[src/rtl/bus_arbiter_pkg.sv]
// Shared types for the two-master bus arbiter.
// State encoding, master index type and bus direction constants.
package bus_arbiter_pkg;

   typedef enum logic [1:0] {
      IDLE   = 2'd0,
      ACCESS = 2'd1,
      DONE   = 2'd2
   } state_e;

   typedef logic midx_t;

   localparam logic WR = 1'b1;
   localparam logic RD = 1'b0;

endpackage

[src/rtl/bus_arbiter_if.sv]
// Request side (two masters) and shared bus side of the arbiter.
// master: arbiter view; slave: requesters/target view.
interface bus_arbiter_if #(
   parameter int ADDR_W = 32,
   parameter int DATA_W = 32
);
   logic              req0;
   logic              wr_rd0;
   logic [ADDR_W-1:0] addr0;
   logic [DATA_W-1:0] wdata0;
   logic              ack0;
   logic              req1;
   logic              wr_rd1;
   logic [ADDR_W-1:0] addr1;
   logic [DATA_W-1:0] wdata1;
   logic              ack1;
   logic [DATA_W-1:0] rdata;
   logic              bus_cs;
   logic              bus_wr_rd;
   logic [ADDR_W-1:0] bus_addr;
   logic [DATA_W-1:0] bus_wdata;
   logic [DATA_W-1:0] bus_rdata;
   logic              bus_ready;
   logic              err;

   modport master (
      input  req0, wr_rd0, addr0, wdata0,
      input  req1, wr_rd1, addr1, wdata1,
      input  bus_rdata, bus_ready,
      output ack0, ack1, rdata, err,
      output bus_cs, bus_wr_rd, bus_addr, bus_wdata
   );

   modport slave (
      output req0, wr_rd0, addr0, wdata0,
      output req1, wr_rd1, addr1, wdata1,
      output bus_rdata, bus_ready,
      input  ack0, ack1, rdata, err,
      input  bus_cs, bus_wr_rd, bus_addr, bus_wdata
   );

endinterface

[src/rtl/bus_wait_timer.sv]
// Loadable down-counter that stops at zero; zero flag is combinational.
// Ports: clk, rst (async active-low), load/load_val, en, zero.
module bus_wait_timer #(
   parameter int W = 8
) (
   input  logic         clk,
   input  logic         rst,
   input  logic         load,
   input  logic [W-1:0] load_val,
   input  logic         en,
   output logic         zero
);

   logic [W-1:0] count;

   always_ff @(posedge clk or negedge rst) begin
      if (!rst)
         count <= '0;
      else if (load)
         count <= load_val;
      else if (en && !zero)
         count <= count - 1'b1;
   end

   assign zero = (count == '0);

endmodule

[src/rtl/bus_arbiter.sv]
// Round-robin arbiter sharing one external bus between two masters.
// Ports: clk, rst (async active-low), bus (bus_arbiter_if.master).
// Optional timeout abort enabled by defining BUS_TIMEOUT_EN.
module bus_arbiter
   import bus_arbiter_pkg::*;
#(
   parameter int ADDR_W         = 32,
   parameter int DATA_W         = 32,
   parameter int WAIT_CYCLES    = 1,
   parameter int TIMEOUT_CYCLES = 64
) (
   input  logic          clk,
   input  logic          rst,
   bus_arbiter_if.master bus
);

   state_e            state;
   midx_t             last_grant;
   midx_t             gnt;
   midx_t             pick;
   logic              grant_go;
   logic              done_ok;
   logic              to_hit;
   logic              wait_zero;
   logic              sel_wr_rd;
   logic [ADDR_W-1:0] sel_addr;
   logic [DATA_W-1:0] sel_wdata;

   always_comb begin
      pick = 1'b0;
      if (bus.req0 && bus.req1)
         pick = ~last_grant;
      else if (bus.req1)
         pick = 1'b1;
      sel_wr_rd = pick ? bus.wr_rd1 : bus.wr_rd0;
      sel_addr  = pick ? bus.addr1  : bus.addr0;
      sel_wdata = pick ? bus.wdata1 : bus.wdata0;
   end

   assign grant_go = (state == IDLE) && (bus.req0 || bus.req1);
   assign done_ok  = (state == ACCESS) && wait_zero && bus.bus_ready;

   bus_wait_timer #(.W(8)) u_wait (
      .clk      (clk),
      .rst      (rst),
      .load     (grant_go),
      .load_val (8'(WAIT_CYCLES)),
      .en       (state == ACCESS),
      .zero     (wait_zero)
   );

`ifdef BUS_TIMEOUT_EN
   localparam int TO_LD = (TIMEOUT_CYCLES > 0) ? TIMEOUT_CYCLES - 1 : 0;

   logic to_zero;

   // Loaded one short: zero is then seen in the last allowed ACCESS
   // cycle, so the abort lands exactly TIMEOUT_CYCLES after entry.
   bus_wait_timer #(.W(16)) u_timeout (
      .clk      (clk),
      .rst      (rst),
      .load     (grant_go),
      .load_val (16'(TO_LD)),
      .en       (state == ACCESS),
      .zero     (to_zero)
   );

   assign to_hit = (state == ACCESS) && to_zero && !done_ok;
`else
   assign to_hit = 1'b0;
`endif

   always_ff @(posedge clk or negedge rst) begin
      if (!rst) begin
         state         <= IDLE;
         last_grant    <= 1'b1;
         gnt           <= 1'b0;
         bus.ack0      <= 1'b0;
         bus.ack1      <= 1'b0;
         bus.err       <= 1'b0;
         bus.rdata     <= '0;
         bus.bus_cs    <= 1'b0;
         bus.bus_wr_rd <= 1'b0;
         bus.bus_addr  <= '0;
         bus.bus_wdata <= '0;
      end else begin
         bus.ack0 <= 1'b0;
         bus.ack1 <= 1'b0;
         bus.err  <= 1'b0;
         unique case (state)
            IDLE: begin
               if (grant_go) begin
                  bus.bus_cs    <= 1'b1;
                  bus.bus_wr_rd <= sel_wr_rd;
                  bus.bus_addr  <= sel_addr;
                  bus.bus_wdata <= sel_wdata;
                  gnt           <= pick;
                  last_grant    <= pick;
                  state         <= ACCESS;
               end
            end
            ACCESS: begin
               if (done_ok || to_hit) begin
                  if (done_ok && bus.bus_wr_rd == RD)
                     bus.rdata <= bus.bus_rdata;
                  bus.bus_cs <= 1'b0;
                  bus.ack0   <= (gnt == 1'b0);
                  bus.ack1   <= (gnt == 1'b1);
                  bus.err    <= to_hit;
                  state      <= DONE;
               end
            end
            DONE: state <= IDLE;
            default: state <= IDLE;
         endcase
      end
   end

endmodule
[src/flat_wrapper.sv]
// flat-port wrapper written by rule: the top's interface ports become plain ports
module bus_arbiter_flat import bus_arbiter_pkg::*;
#(
   parameter int ADDR_W         = 32,
   parameter int DATA_W         = 32,
   parameter int WAIT_CYCLES    = 1,
   parameter int TIMEOUT_CYCLES = 64
)
  (clk, rst, bus_req0, bus_wr_rd0, bus_addr0, bus_wdata0, bus_req1, bus_wr_rd1, bus_addr1, bus_wdata1, bus_bus_rdata, bus_bus_ready, bus_ack0, bus_ack1, bus_rdata, bus_err, bus_bus_cs, bus_bus_wr_rd, bus_bus_addr, bus_bus_wdata);
  bus_arbiter_if #(.ADDR_W(ADDR_W), .DATA_W(DATA_W)) bus_i ();
  input  logic clk;
  input  logic rst;
  input wire logic [$bits(bus_i.req0)-1:0] bus_req0;
  input wire logic [$bits(bus_i.wr_rd0)-1:0] bus_wr_rd0;
  input wire logic [$bits(bus_i.addr0)-1:0] bus_addr0;
  input wire logic [$bits(bus_i.wdata0)-1:0] bus_wdata0;
  input wire logic [$bits(bus_i.req1)-1:0] bus_req1;
  input wire logic [$bits(bus_i.wr_rd1)-1:0] bus_wr_rd1;
  input wire logic [$bits(bus_i.addr1)-1:0] bus_addr1;
  input wire logic [$bits(bus_i.wdata1)-1:0] bus_wdata1;
  input wire logic [$bits(bus_i.bus_rdata)-1:0] bus_bus_rdata;
  input wire logic [$bits(bus_i.bus_ready)-1:0] bus_bus_ready;
  output wire logic [$bits(bus_i.ack0)-1:0] bus_ack0;
  output wire logic [$bits(bus_i.ack1)-1:0] bus_ack1;
  output wire logic [$bits(bus_i.rdata)-1:0] bus_rdata;
  output wire logic [$bits(bus_i.err)-1:0] bus_err;
  output wire logic [$bits(bus_i.bus_cs)-1:0] bus_bus_cs;
  output wire logic [$bits(bus_i.bus_wr_rd)-1:0] bus_bus_wr_rd;
  output wire logic [$bits(bus_i.bus_addr)-1:0] bus_bus_addr;
  output wire logic [$bits(bus_i.bus_wdata)-1:0] bus_bus_wdata;
  assign bus_i.req0 = bus_req0;
  assign bus_i.wr_rd0 = bus_wr_rd0;
  assign bus_i.addr0 = bus_addr0;
  assign bus_i.wdata0 = bus_wdata0;
  assign bus_i.req1 = bus_req1;
  assign bus_i.wr_rd1 = bus_wr_rd1;
  assign bus_i.addr1 = bus_addr1;
  assign bus_i.wdata1 = bus_wdata1;
  assign bus_i.bus_rdata = bus_bus_rdata;
  assign bus_i.bus_ready = bus_bus_ready;
  assign bus_ack0 = bus_i.ack0;
  assign bus_ack1 = bus_i.ack1;
  assign bus_rdata = bus_i.rdata;
  assign bus_err = bus_i.err;
  assign bus_bus_cs = bus_i.bus_cs;
  assign bus_bus_wr_rd = bus_i.bus_wr_rd;
  assign bus_bus_addr = bus_i.bus_addr;
  assign bus_bus_wdata = bus_i.bus_wdata;
  bus_arbiter #(.ADDR_W(ADDR_W), .DATA_W(DATA_W), .WAIT_CYCLES(WAIT_CYCLES), .TIMEOUT_CYCLES(TIMEOUT_CYCLES)) u_core (.clk(clk), .rst(rst), .bus(bus_i));
endmodule
[config.mk]
export PLATFORM = ihp-sg13g2
export DESIGN_NAME = bus_arbiter_flat
export DESIGN_NICKNAME = d
export VERILOG_FILES = /design/src/rtl/bus_arbiter_pkg.sv /design/src/rtl/bus_arbiter_if.sv /design/src/rtl/bus_wait_timer.sv /design/src/rtl/bus_arbiter.sv /design/src/flat_wrapper.sv
export SDC_FILE = /design/constraint.sdc
export NUM_CORES = 1
export LEC_CHECK = 0
export BUFFER_PORTS_ARGS = -buffer_cell sg13g2_buf_4
export CAP_MARGIN = 5
export CORE_AREA = 18 18 221 143
export CTS_CLUSTER_DIAMETER = 50
export DETAILED_ROUTE_END_ITERATION = 8
export DIE_AREA = 0 0 239 161
export GPL_ROUTABILITY_DRIVEN = 0
export SETUP_SLACK_MARGIN = 0.05
export SLEW_MARGIN = 20
export SYNTH_ARGS = -nofsm -noshare
export SYNTH_HDL_FRONTEND = slang
export SYNTH_SLANG_ARGS = --single-unit
[constraint.sdc]
create_clock -name clk -period 1.9 [get_ports clk]
set_input_delay 0.57 -clock clk [delete_from_list [all_inputs] [get_ports clk]]
set_output_delay 0.57 -clock clk [all_outputs]
set_load 0.02 [all_outputs]
==> metrics.md, run 1 <==
| Metric | Value |
|---|---|
| Outcome | finished, violations left |
| Failing checks | fanout limit |
| Slowest cell on crit path | nand3_1 |
| Tmin final | 1470 ps |
| Crit path max fanout | 8 |
| Clock slew at reported path FFs | 30 ps |
| Row cnt | 32 |
| Worst-Skew Late Latency | 300 ps |
| Placed insts | 729 |
| Crit path launch type | flip-flop |
| Hold_ws | 276 ps |
| Logic gate share of total power | 4.4% |
| Via count | 4157 |
| Sw frac | 13.4% |
| Initial Util | 34.8% |
| Die W | 239 um |
| GRT busiest layer | Metal2 |
| Worst setup margin | 425 ps |
| Routed wire per std cell | 32.8 um |
| Grt ovf | 0 |
| Die area | 0.0385 mm2 |
| TNS Setup | 0 ps |
| Final Hold Fails | 0 |
| DP HPWL | 21000 um |
| Clock Path Buffers | 2 |
| Syn Area/Cell | 20.0 um2 |
| Worst hold start | u_core.gnt |
| Sw power | 715 uW |
| Tapcell count | 0 |
| Util after Layout | 54.8% |
| Internal power | 4.60 mW |
| DRC | 0 |
| Gr usage total | 8.39% |
| Layout overhead on the synthesized area | 57.4% |
| Clock Skew | 7.03 ps |
| Share of cells above drive strength 1 | 40.6% |
| Core area | 0.0245 mm2 |
| Pwr Density | 396 mW/mm2 |
| Global routing usage on Metal4 | 0% |
| Worst slew pin tran | 266 ps |
| Port Buffers | 266 |
| Metal2 GRT Util | 21.4% |
| Initial antenna violation count | 0 |
| Cts hold-fix bufs | 0 |
| Seq/Total Area, Yosys | 64.4% |
| Critical Path AT | 1650 ps |
| Detail Route Antenna Nets | 0 |
| FF-to-FF End | u_core.bus.rdata[23] |
| Max Fclk | 678 MHz |
| # IOs | 268 |
| Worst min path class | reg2reg |
| Cell mode on critical path | nor3_2 |
| RR Startpoint | u_core.u_wait.count[5] |
| Flop pwr share | 59.7% |
| Maximum capacitance violations | 0 |
| Final Max Slew Viols | 0 |
| Cells after Synth | 426 |
| Final Routed Wirelength | 24400 um |
| Total Power | 5.32 mW |
| RSZ-0062 raised after global routing | false |
| Num CTS Buffers | 17 |
| Grt Metal3 use | 13.1% |
| Setup violators final | 0 |
| Clock share of power | 35.9% |
| Syn nets | 593 |
| Nets | 915 |
| Cell Count, Final, Fillers Out | 746 |
| Vias in the first global route | 4736 |
| DRT Pass-1 Iters | 4 |
| CTS tree | built |
| CTS H-Tree Depth | 4 |
| Setup CP Type | reg2reg |
| Static Leak | 815 nW |
| Max-fanout violation count | 1 |
| # diodes | 0 |
| CP endpoint kind | flip-flop |
| Ys Warns | 1 |
| Post-Layout Inst Area | 0.0134 mm2 |
| Max rail drop VDD | 6.41 mV |
| R2R depth | 6 |
| Post-synthesis register bit count | 112 |
| Crit path largest cell delay | 230 ps |
| WP data required | 2080 ps |
| Worst hold stages | 1 |
| Initial DRC Count | 185 |
| Clk sinks | 112 |
| Rel. slew slack | 89.4% |
| Place WS | 228 ps |
| WHS Endpoint | u_core.bus.ack0 |
| Cells along the critical path | nor3_2, nand3_1, nor3_2, buf_1, buf_2, mux2_1 |
| First-pass GRT wire length | 36300 um |
| Die height | 161 um |
| Vias per cell | 5.57 |
| Reg2Reg Setup Slack | 430 ps |
| Root buffer cell | buf_8 |
| Commonest non-fill, non-tap cells in the layout | buf_4, nand2_1, dfrbpq_1 |
| Postcts setup bufs | 0 |
| Synth cell types | 23 |
| Commonest non-fill, non-tap cell in the layout | buf_4 |
| Final period utilization | 77.6% |
| Placed cell area | 0.0127 mm2 |
| Largest net degree at the start of global routing | 17 |
| Post-Syn Area | 0.00852 mm2 |
| Post_cts resized | 0 |
[state kept, by name, indices dropped and copies added, names as in the netlist]
register,flops
u_core.bus.ack0,1
u_core.bus.bus_addr,32
u_core.bus.bus_wdata,32
u_core.bus.bus_wr_rd,1
u_core.bus.bus_cs,1
u_core.last_grant,1
u_core.bus.ack1,1
u_core.u_wait.count,8
u_core.bus.rdata,32
u_core.gnt,1
u_core.state,2
[power by group through the flow]
stage	logic (mW)	clock network [mW]	registers, mW
after global routing	0.246	2.04	3.17
final	0.232	1.91	3.18
after global placement	0.226	0	3.21
after floorplan	0.00170	0	3.21
after CTS	0.233	1.95	3.18
after detailed placement	0.232	0	3.21
[worst max-delay path by stage]
| stage | startpoint | end | slack (ps) | cells after the start |
|---|---|---|---|---|
| after floorplan | bus_bus_ready | u_core.bus.rdata[0] | 530 | 4 |
| after global placement | bus_bus_ready | u_core.bus.rdata[7] | 280 | 6 |
| after detailed placement | bus_bus_ready | u_core.bus.rdata[23] | 230 | 6 |
| after CTS | u_core.u_wait.count[5] | u_core.bus.rdata[23] | 420 | 6 |
| after global routing | u_core.u_wait.count[5] | u_core.bus.rdata[23] | 290 | 6 |
| final | u_core.u_wait.count[5] | u_core.bus.rdata[23] | 430 | 6 |
[critical path: cells and delay by family, from the launching register on]
kind / cells / cell delay, ps
buffers and inverters: 2 / 420
DFF: 1 / 220
muxes: 1 / 190
and+or+nand+nor: 3 / 530
[logic make-up (layout without fill, tap and decap cells)]
| logic type | after synthesis | after routing | share of synthesized area (%) |
|---|---|---|---|
| AOI/OAI and AO/OA | 76 | 76 | 9.53 |
| buffers and inverters | 33 | 353 | 3.30 |
| DFF | 112 | 112 | 64.4 |
| muxes | 34 | 34 | 7.28 |
| other | 1 | 1 | 0.0852 |
| and+or+nand+nor | 170 | 170 | 15.4 |
[cell usage after synthesis (all sizes together)]
cell      n  share of area (%)
buf      29                3.0
nand2   139                 12
o21ai     8               0.85
a21oi     1               0.11
nor2b     1               0.11
nor2      8               0.68
nand3     4               0.43
and3      2               0.30
nand2b    4               0.43
nand3b    2               0.30
or2       1               0.11
inv       4               0.26
dfrbpq  112                 64
mux2     34                7.3
a22oi    65                8.3
a21o      2               0.30
nor4      1               0.13
tielo     1              0.085
nor3      6               0.89
and2      2               0.21
[per-layer routing]
layer / share of wire (%) / up-vias / wire, um
Metal1: - / 2204 / -
Metal2: 56 / 1922 / 13700
Metal3: 43 / 31 / 10500
Metal4: 0.86 / 0 / 211
Metal5: 0 / - / 0
[cell type report]
class / instances / area (um2)
tie: 1 / 7.26
fill: 1321 / 11100
inverter: 4 / 21.8
multi-input combinational: 280 / 2750
sequential: 112 / 5490
clock buffer: 17 / 749
timing repair buffer: 332 / 4410
Note: power is estimated with default switching activity, not from simulation.
==> run 2: changes to the inputs <==
--- a/config.mk
+++ b/config.mk
@@ -5,12 +5,13 @@
 export SDC_FILE = /design/constraint.sdc
 export NUM_CORES = 1
 export LEC_CHECK = 0
+export ABC_AREA = 1
 export BUFFER_PORTS_ARGS = -buffer_cell sg13g2_buf_4
 export CAP_MARGIN = 5
-export CORE_AREA = 18 18 221 143
+export CORE_AREA = 18 18 232 150
 export CTS_CLUSTER_DIAMETER = 50
 export DETAILED_ROUTE_END_ITERATION = 8
-export DIE_AREA = 0 0 239 161
+export DIE_AREA = 0 0 250 168
 export GPL_ROUTABILITY_DRIVEN = 0
 export SETUP_SLACK_MARGIN = 0.05
 export SLEW_MARGIN = 20
==> constraint.sdc (replaced) <==
create_clock -name clk -period 1.3 [get_ports clk]
set_input_delay 0.39 -clock clk [delete_from_list [all_inputs] [get_ports clk]]
set_output_delay 0.39 -clock clk [all_outputs]
set_load 0.02 [all_outputs]
==> metrics.md, run 2 <==
| Metric | Value |
|---|---|
| Outcome | finished, violations left |
| Failing checks | fanout limit |
| Layout overhead on the synthesized area | 54.3% |
| Biggest regs | u_core.bus.bus_addr (32), u_core.bus.bus_wdata (32), u_core.bus.rdata (32) |
| Via count | 4781 (+15%) |
| # IOs | 268 (unchanged) |
| Clock Path Buffers | 2 (unchanged) |
| CP endpoint kind | flip-flop |
| Routed wire per std cell | 28.1 um (-14%) |
| Die height | 168 um (+4.3%) |
| Post-Syn Area | 0.00945 mm2 (+11%) |
| Most common cell in the netlist | nand2_1 |
| WL Metal2 | 13700 um (-0.44%) |
| Num CTS Buffers | 17 (unchanged) |
| CTS H-Tree Depth | 4 (unchanged) |
| Tapcell count | 0 (unchanged) |
| CTS tree | built |
| Syn Area/Cell | 16.7 um2 (-17%) |
| Grt ovf | 0 (unchanged) |
| Routed Metal4 length | 406 um (+92%) |
| Die area | 0.0420 mm2 (+9.2%) |
| Multi-input gate area in the final layout | 0.00343 mm2 (+25%) |
| Rel. slew slack | 92.1% (+2.7 points) |
| Maximum capacitance violations | 0 (unchanged) |
| Cells after Synth | 567 (+33%) |
| Worst-Skew Late Latency | 300 ps (about the same) |
| Setup violators final | 0 (unchanged) |
| Vias per cell | 5.25 (-5.7%) |
| DRT Pass-1 Iters | 4 (unchanged) |
| Root buffer cell | buf_8 |
| Clock Skew | 7.63 ps (+0.603 ps) |
| Synth cell types | 20 (-13%) |
| Post-Layout Inst Area | 0.0146 mm2 (+8.6%) |
| Setup CP Type | reg2reg |
| Initial antenna violation count | 0 (unchanged) |
| Pwr Density | 1020 mW/mm2 (+160%) |
| Max-fanout violation count | 1 (unchanged) |
| Largest net degree at the start of global routing | 17 (unchanged) |
| Nets | 1079 (+18%) |
| Worst min path class | in2reg |
| Port Buffers | 266 (unchanged) |
| First-pass GRT wire length | 37400 um (+3.2%) |
| Metal3 WL | 11500 um (+9.1%) |
| Critical Path AT | 1460 ps (-190 ps) |
| Crit path launch type | flip-flop |
| Ys Warns | 1 (unchanged) |
| Final Routed Wirelength | 25500 um (+4.4%) |
| Synth top area share | 58.1% (-6.3 points) |
| Max Fclk | 785 MHz (+16%) |
| Synth area leader | dfrbpq_1 |
| Worst slew pin tran | 199 ps (-66.9 ps) |
| Tmin final | 1270 ps (-201 ps) |
| Hold_ws | 269 ps (-7.25 ps) |
| Placed cell area | 0.0138 mm2 (+8.7%) |
| Max rail drop VDD | 91.2 mV (+1300%) |
| Share of cells above drive strength 1 | 42.7% (+2.1 points) |
| Syn nets | 734 (+24%) |
| Util after Layout | 53.1% (-1.7 points) |
| RSZ-0062 raised after global routing | true |
| Gr usage total | 7.93% (-0.45 points) |
| Seq/Total Area, Yosys | 58.1% (-6.3 points) |
| Cells taking the most area after synthesis | dfrbpq_1, nand2_1, nand3_1 |
| DRC | 0 (unchanged) |
| Clock slew at reported path FFs | 30 ps (about the same) |
| Worst setup margin | 26.0 ps (-399 ps) |
| Commonest non-fill, non-tap cells in the layout | buf_4, nand2_1, dfrbpq_1 |
| WP data required | 1490 ps (-590 ps) |
| Initial Util | 34.4% (-0.37 points) |
| Final Hold Fails | 0 (unchanged) |
| Row cnt | 34 (+6.3%) |
| Vias in the first global route | 5265 (+11%) |
| Initial DRC Count | 214 (+16%) |
| Static Leak | 935 nW (+15%) |
| Die W | 250 um (+4.6%) |
| Cts hold-fix bufs | 0 (unchanged) |
| Core area | 0.0275 mm2 (+12%) |
| Clk sinks | 112 (unchanged) |
| Commonest register cell after synthesis | dfrbpq_1 |
| DP HPWL | 21500 um (+2.3%) |
| FILL cells | 1538 (+16%) |
| Crit path max fanout | 8 (unchanged) |
| Commonest non-fill, non-tap cell in the layout | buf_4 |
| Commonest cells in the netlist | nand2_1, dfrbpq_1, nand3_1, nand2_2, buf_1 |
| Final period utilization | 98.0% (+20 points) |
| Final Max Slew Viols | 0 (unchanged) |
| Seq. cell area | 0.00549 mm2 (unchanged) |
| Post-synthesis register bit count | 112 (unchanged) |
| Place WS | -36.2 ps (-264 ps) |
| Detail Route Antenna Nets | 0 (unchanged) |
| # diodes | 0 (unchanged) |
## run 2: where the power goes
group | switching (mW) | internal, mW | total, mW
Combinational | 2.44 | 2.41 | 4.85
Clock | 0.984 | 1.84 | 2.83
Sequential | 0.533 | 6.68 | 7.22
Total | 3.95 | 10.9 | 14.9
## run 2: kinds of logic after synthesis
family,after synthesis,share of synthesized area [%]
buf+inv,50,5.55
xor+xnor,2,0.307
other cells,1,0.0768
simple gates,388,34.6
compound gates,14,1.34
flops,112,58.1
## run 2: final timing paths
path,startpoint,end,slack [ps],depth (start not counted)
worst max-delay path,u_core.u_wait.count[0],u_core.bus.rdata[20],30,11
worst min-delay path,bus_bus_rdata[16],u_core.bus.rdata[16],270,3
worst max register to register,u_core.u_wait.count[0],u_core.bus.rdata[20],30,11
worst min register to register,u_core.gnt,u_core.bus.ack1,270,1
max in group asynchronous,rst,u_core.bus.bus_wdata[30],620,3
min in group asynchronous,rst,u_core.bus.bus_wdata[0],330,1
## run 2: routing by layer
metal | share of wire (%) | global-route usage, % | up-vias
Metal1 | - | - | 2590
Metal2 | 54 | 19.1 | 2150
Metal3 | 45 | 13.2 | 41
Metal4 | 1.6 | 0 | 0
Metal5 | 0 | 0 | -
## run 2: final cells by class
type / instances / share of cell area, %
tie cells: 1 / 0.0498
repair buffers: 362 / 33.1
flip-flops and latches: 112 / 37.6
clock buffers: 17 / 5.14
inverters: 14 / 0.535
multi-input cells: 404 / 23.5
## run 2: stage by stage
step / instances / power, mW / setup TNS (ps)
after floorplan: 567 / 9.42 / 0
after global routing: 910 / 15.6 / -3060
final: 910 / 14.9 / 0
after global placement: 890 / 12.1 / 0
after CTS: 909 / 15.0 / 0
after detailed placement: 892 / 12.2 / -215
## run 2: what timing repair did
| item | CTS | global route |
|---|---|---|
| setup endpoints to repair | 9 | 41 |
| pin swaps | 0 | 5 |
| gates resized for setup | 1 | 9 |
| setup buffers | 0 | 1 |
## run 2: worst max-delay path, stage by stage (launching register included)
cell      delay, ps
dfrbpq_1        180
nor2_2           60
nand3_1         110
nor3_2          110
nand3_1         160
buf_1           110
nor2_2           60
nand3_1          80
buf_4           120
buf_4           120
nand2_2          40
nand2_2          30
==> run 3: changes to the inputs <==
--- a/config.mk
+++ b/config.mk
@@ -6,12 +6,12 @@
 export NUM_CORES = 1
 export LEC_CHECK = 0
 export ABC_AREA = 1
-export BUFFER_PORTS_ARGS = -buffer_cell sg13g2_buf_4
 export CAP_MARGIN = 5
 export CORE_AREA = 18 18 232 150
 export CTS_CLUSTER_DIAMETER = 50
 export DETAILED_ROUTE_END_ITERATION = 8
 export DIE_AREA = 0 0 250 168
+export DONT_BUFFER_PORTS = 1
 export GPL_ROUTABILITY_DRIVEN = 0
 export SETUP_SLACK_MARGIN = 0.05
 export SLEW_MARGIN = 20
==> metrics.md, run 3 (synthesis results as in run 2) <==
| Metric | Value |
|---|---|
| Initial DRC Count | 210 (-1.9%) |
| Commonest non-fill, non-tap cell in the layout | nand2_1 |
| CP endpoint kind | flip-flop |
| Layout overhead on the synthesized area | 13.6% |
| DRT Pass-1 Iters | 4 (unchanged) |
| Worst setup margin | 48.3 ps (+22.3 ps) |
| Detail Route Antenna Nets | 0 (unchanged) |
| Place WS | 7.55 ps (+43.7 ps) |
| Port Buffers | 0 (-100%) |
| DP HPWL | 17900 um (-17%) |
| Die height | 168 um (unchanged) |
| RSZ-0062 raised after global routing | true |
| Initial Util | 34.4% (unchanged) |
| TNS Setup | 0 ps (unchanged) |
| WP data required | 1480 ps (about the same) |
| Cells along the critical path | nor2_2, nand3_1, nor3_2, nand3_1, buf_4, nor3_2, buf_8, buf_8, buf_8, nand3_1, nand2_2 |
| Clock slew at reported path FFs | 30 ps (about the same) |
| First-pass GRT wire length | 31900 um (-15%) |
| Final Max Slew Viols | 0 (unchanged) |
| Setup violators final | 0 (unchanged) |
| Static Leak | 1120 nW (+20%) |
| Crit path launch type | flip-flop |
| Pwr Density | 1230 mW/mm2 (+21%) |
| Die W | 250 um (unchanged) |
| Seq. cell area | 0.00549 mm2 (about the same) |
| Core area | 0.0275 mm2 (unchanged) |
| Metal3 WL | 8950 um (-22%) |
| Post-Layout Inst Area | 0.0107 mm2 (-26%) |
| Num CTS Buffers | 17 (unchanged) |
| FILL cells | 1658 (+7.8%) |
| DRC | 0 (unchanged) |
| Failing checks | fanout limit |
| Commonest non-fill, non-tap cells in the layout | nand2_1, dfrbpq_1, nand3_1 |
| Crit path max fanout | 8 (unchanged) |
| Cts hold-fix bufs | 0 (unchanged) |
| Worst min path class | in2async |
| Maximum capacitance violations | 0 (unchanged) |
| Clk sinks | 112 (unchanged) |
| WL Metal2 | 12400 um (-9.6%) |
| Grt ovf | 0 (unchanged) |
| Via count | 3976 (-17%) |
| Row cnt | 34 (unchanged) |
| Vias per cell | 6.42 (+22%) |
| Worst path top cell family by delay | simple AND/OR/NAND/NOR gates |
| Final period utilization | 96.3% (-1.7 points) |
| Routed Metal4 length | 552 um (+36%) |
| Outcome | finished, violations left |
| Gr usage total | 6.74% (-1.2 points) |
| Max Fclk | 799 MHz (+1.8%) |
| Hold_ws | 205 ps (-63.7 ps) |
| Tmin final | 1250 ps (-22.3 ps) |
| Biggest regs | u_core.bus.bus_addr (32), u_core.bus.bus_wdata (32), u_core.bus.rdata (32) |
| Nets | 788 (-27%) |
| Vias in the first global route | 4128 (-22%) |
| Clock Skew | 12.1 ps (+4.49 ps) |
| Final Routed Wirelength | 21900 um (-14%) |
| Worst slew pin tran | 168 ps (-31.4 ps) |
| Final Hold Fails | 0 (unchanged) |
| Clock Path Buffers | 2 (unchanged) |
| Critical Path AT | 1430 ps (-30 ps) |
| CTS tree | built |
| Worst-Skew Late Latency | 300 ps (about the same) |
| Die area | 0.0420 mm2 (unchanged) |
| Highest metal used | Metal4 |
| Setup CP Type | reg2reg |
| # diodes | 0 (unchanged) |
| Placed cell area | 0.00979 mm2 (-29%) |
| CTS H-Tree Depth | 4 (unchanged) |
| Crit path largest cell delay | 190 ps (about the same) |
| Rel. slew slack | 93.3% (+1.3 points) |
| CP bufs+invs | 4 (+1) |
| # IOs | 268 (unchanged) |
| Tapcell count | 0 (unchanged) |
| Max-fanout violation count | 1 (unchanged) |
| Root buffer cell | buf_8 |
| Largest net degree at the start of global routing | 113 (+96) |
| Slowest cell on crit path | dfrbpq_2 |
| Initial antenna violation count | 0 (unchanged) |
| Share of cells above drive strength 1 | 19.1% (-24 points) |
| Max rail drop VDD | 16.4 mV (-82%) |
| Routed wire per std cell | 35.3 um (+26%) |
| Multi-input gate area in the final layout | 0.00343 mm2 (-0.11%) |
run 3: path summary, 6_finish.rpt:
| path | start | slack, ps | to | cells after the start |
|---|---|---|---|---|
| min in group clk | bus_bus_rdata[0] | 210 | u_core.bus.rdata[0] | 2 |
| worst max-delay path | u_core.u_wait.count[0] | 50 | u_core.bus.rdata[2] | 11 |
| worst max register to register | u_core.u_wait.count[0] | 50 | u_core.bus.rdata[2] | 11 |
| worst min register to register | u_core.gnt | 280 | u_core.bus.ack1 | 1 |
| worst min-delay path | rst | 210 | u_core.bus.bus_wdata[7] | 0 |
| max in group asynchronous | rst | 1020 | u_core.bus.rdata[13] | 0 |
run 3: layout make-up:
cell class / count / share of cell area [%]
timing repair buffer: 71 / 9.13
sequential: 112 / 51.1
tie: 1 / 0.0676
inverter: 14 / 0.710
multi-input combinational: 404 / 32.0
clock buffer: 17 / 6.98
run 3: report_power, final:
part	switching, mW	internal, mW
logic	1.18	1.08
clock network	0.960	1.84
registers	1.47	6.70
run 3: metal layers:
layer | vias to the layer above | global-route usage, %
Metal4 | 0 | 0.300
Metal2 | 1888 | 17.4
Metal5 | - | 0
Metal1 | 2012 | -
Metal3 | 76 | 10.1
run 3: timing repair:
item | in CTS | in global routing
pin swaps | 0 | 4
resized for setup | 1 | 12
endpoints found under the setup margin | 2 | 41
setup buffers | 0 | 4
cloned | 0 | 0
run 3: stage by stage:
step | util [%] | instances | power (mW)
after floorplan | - | 567 | 9.42
after global placement | 35.6 | 597 | 10.4
after detailed placement | 35.7 | 598 | 10.5
after CTS | 38.5 | 615 | 13.3
after global routing | 39.1 | 619 | 13.8
final | 39.1 | 619 | 13.2
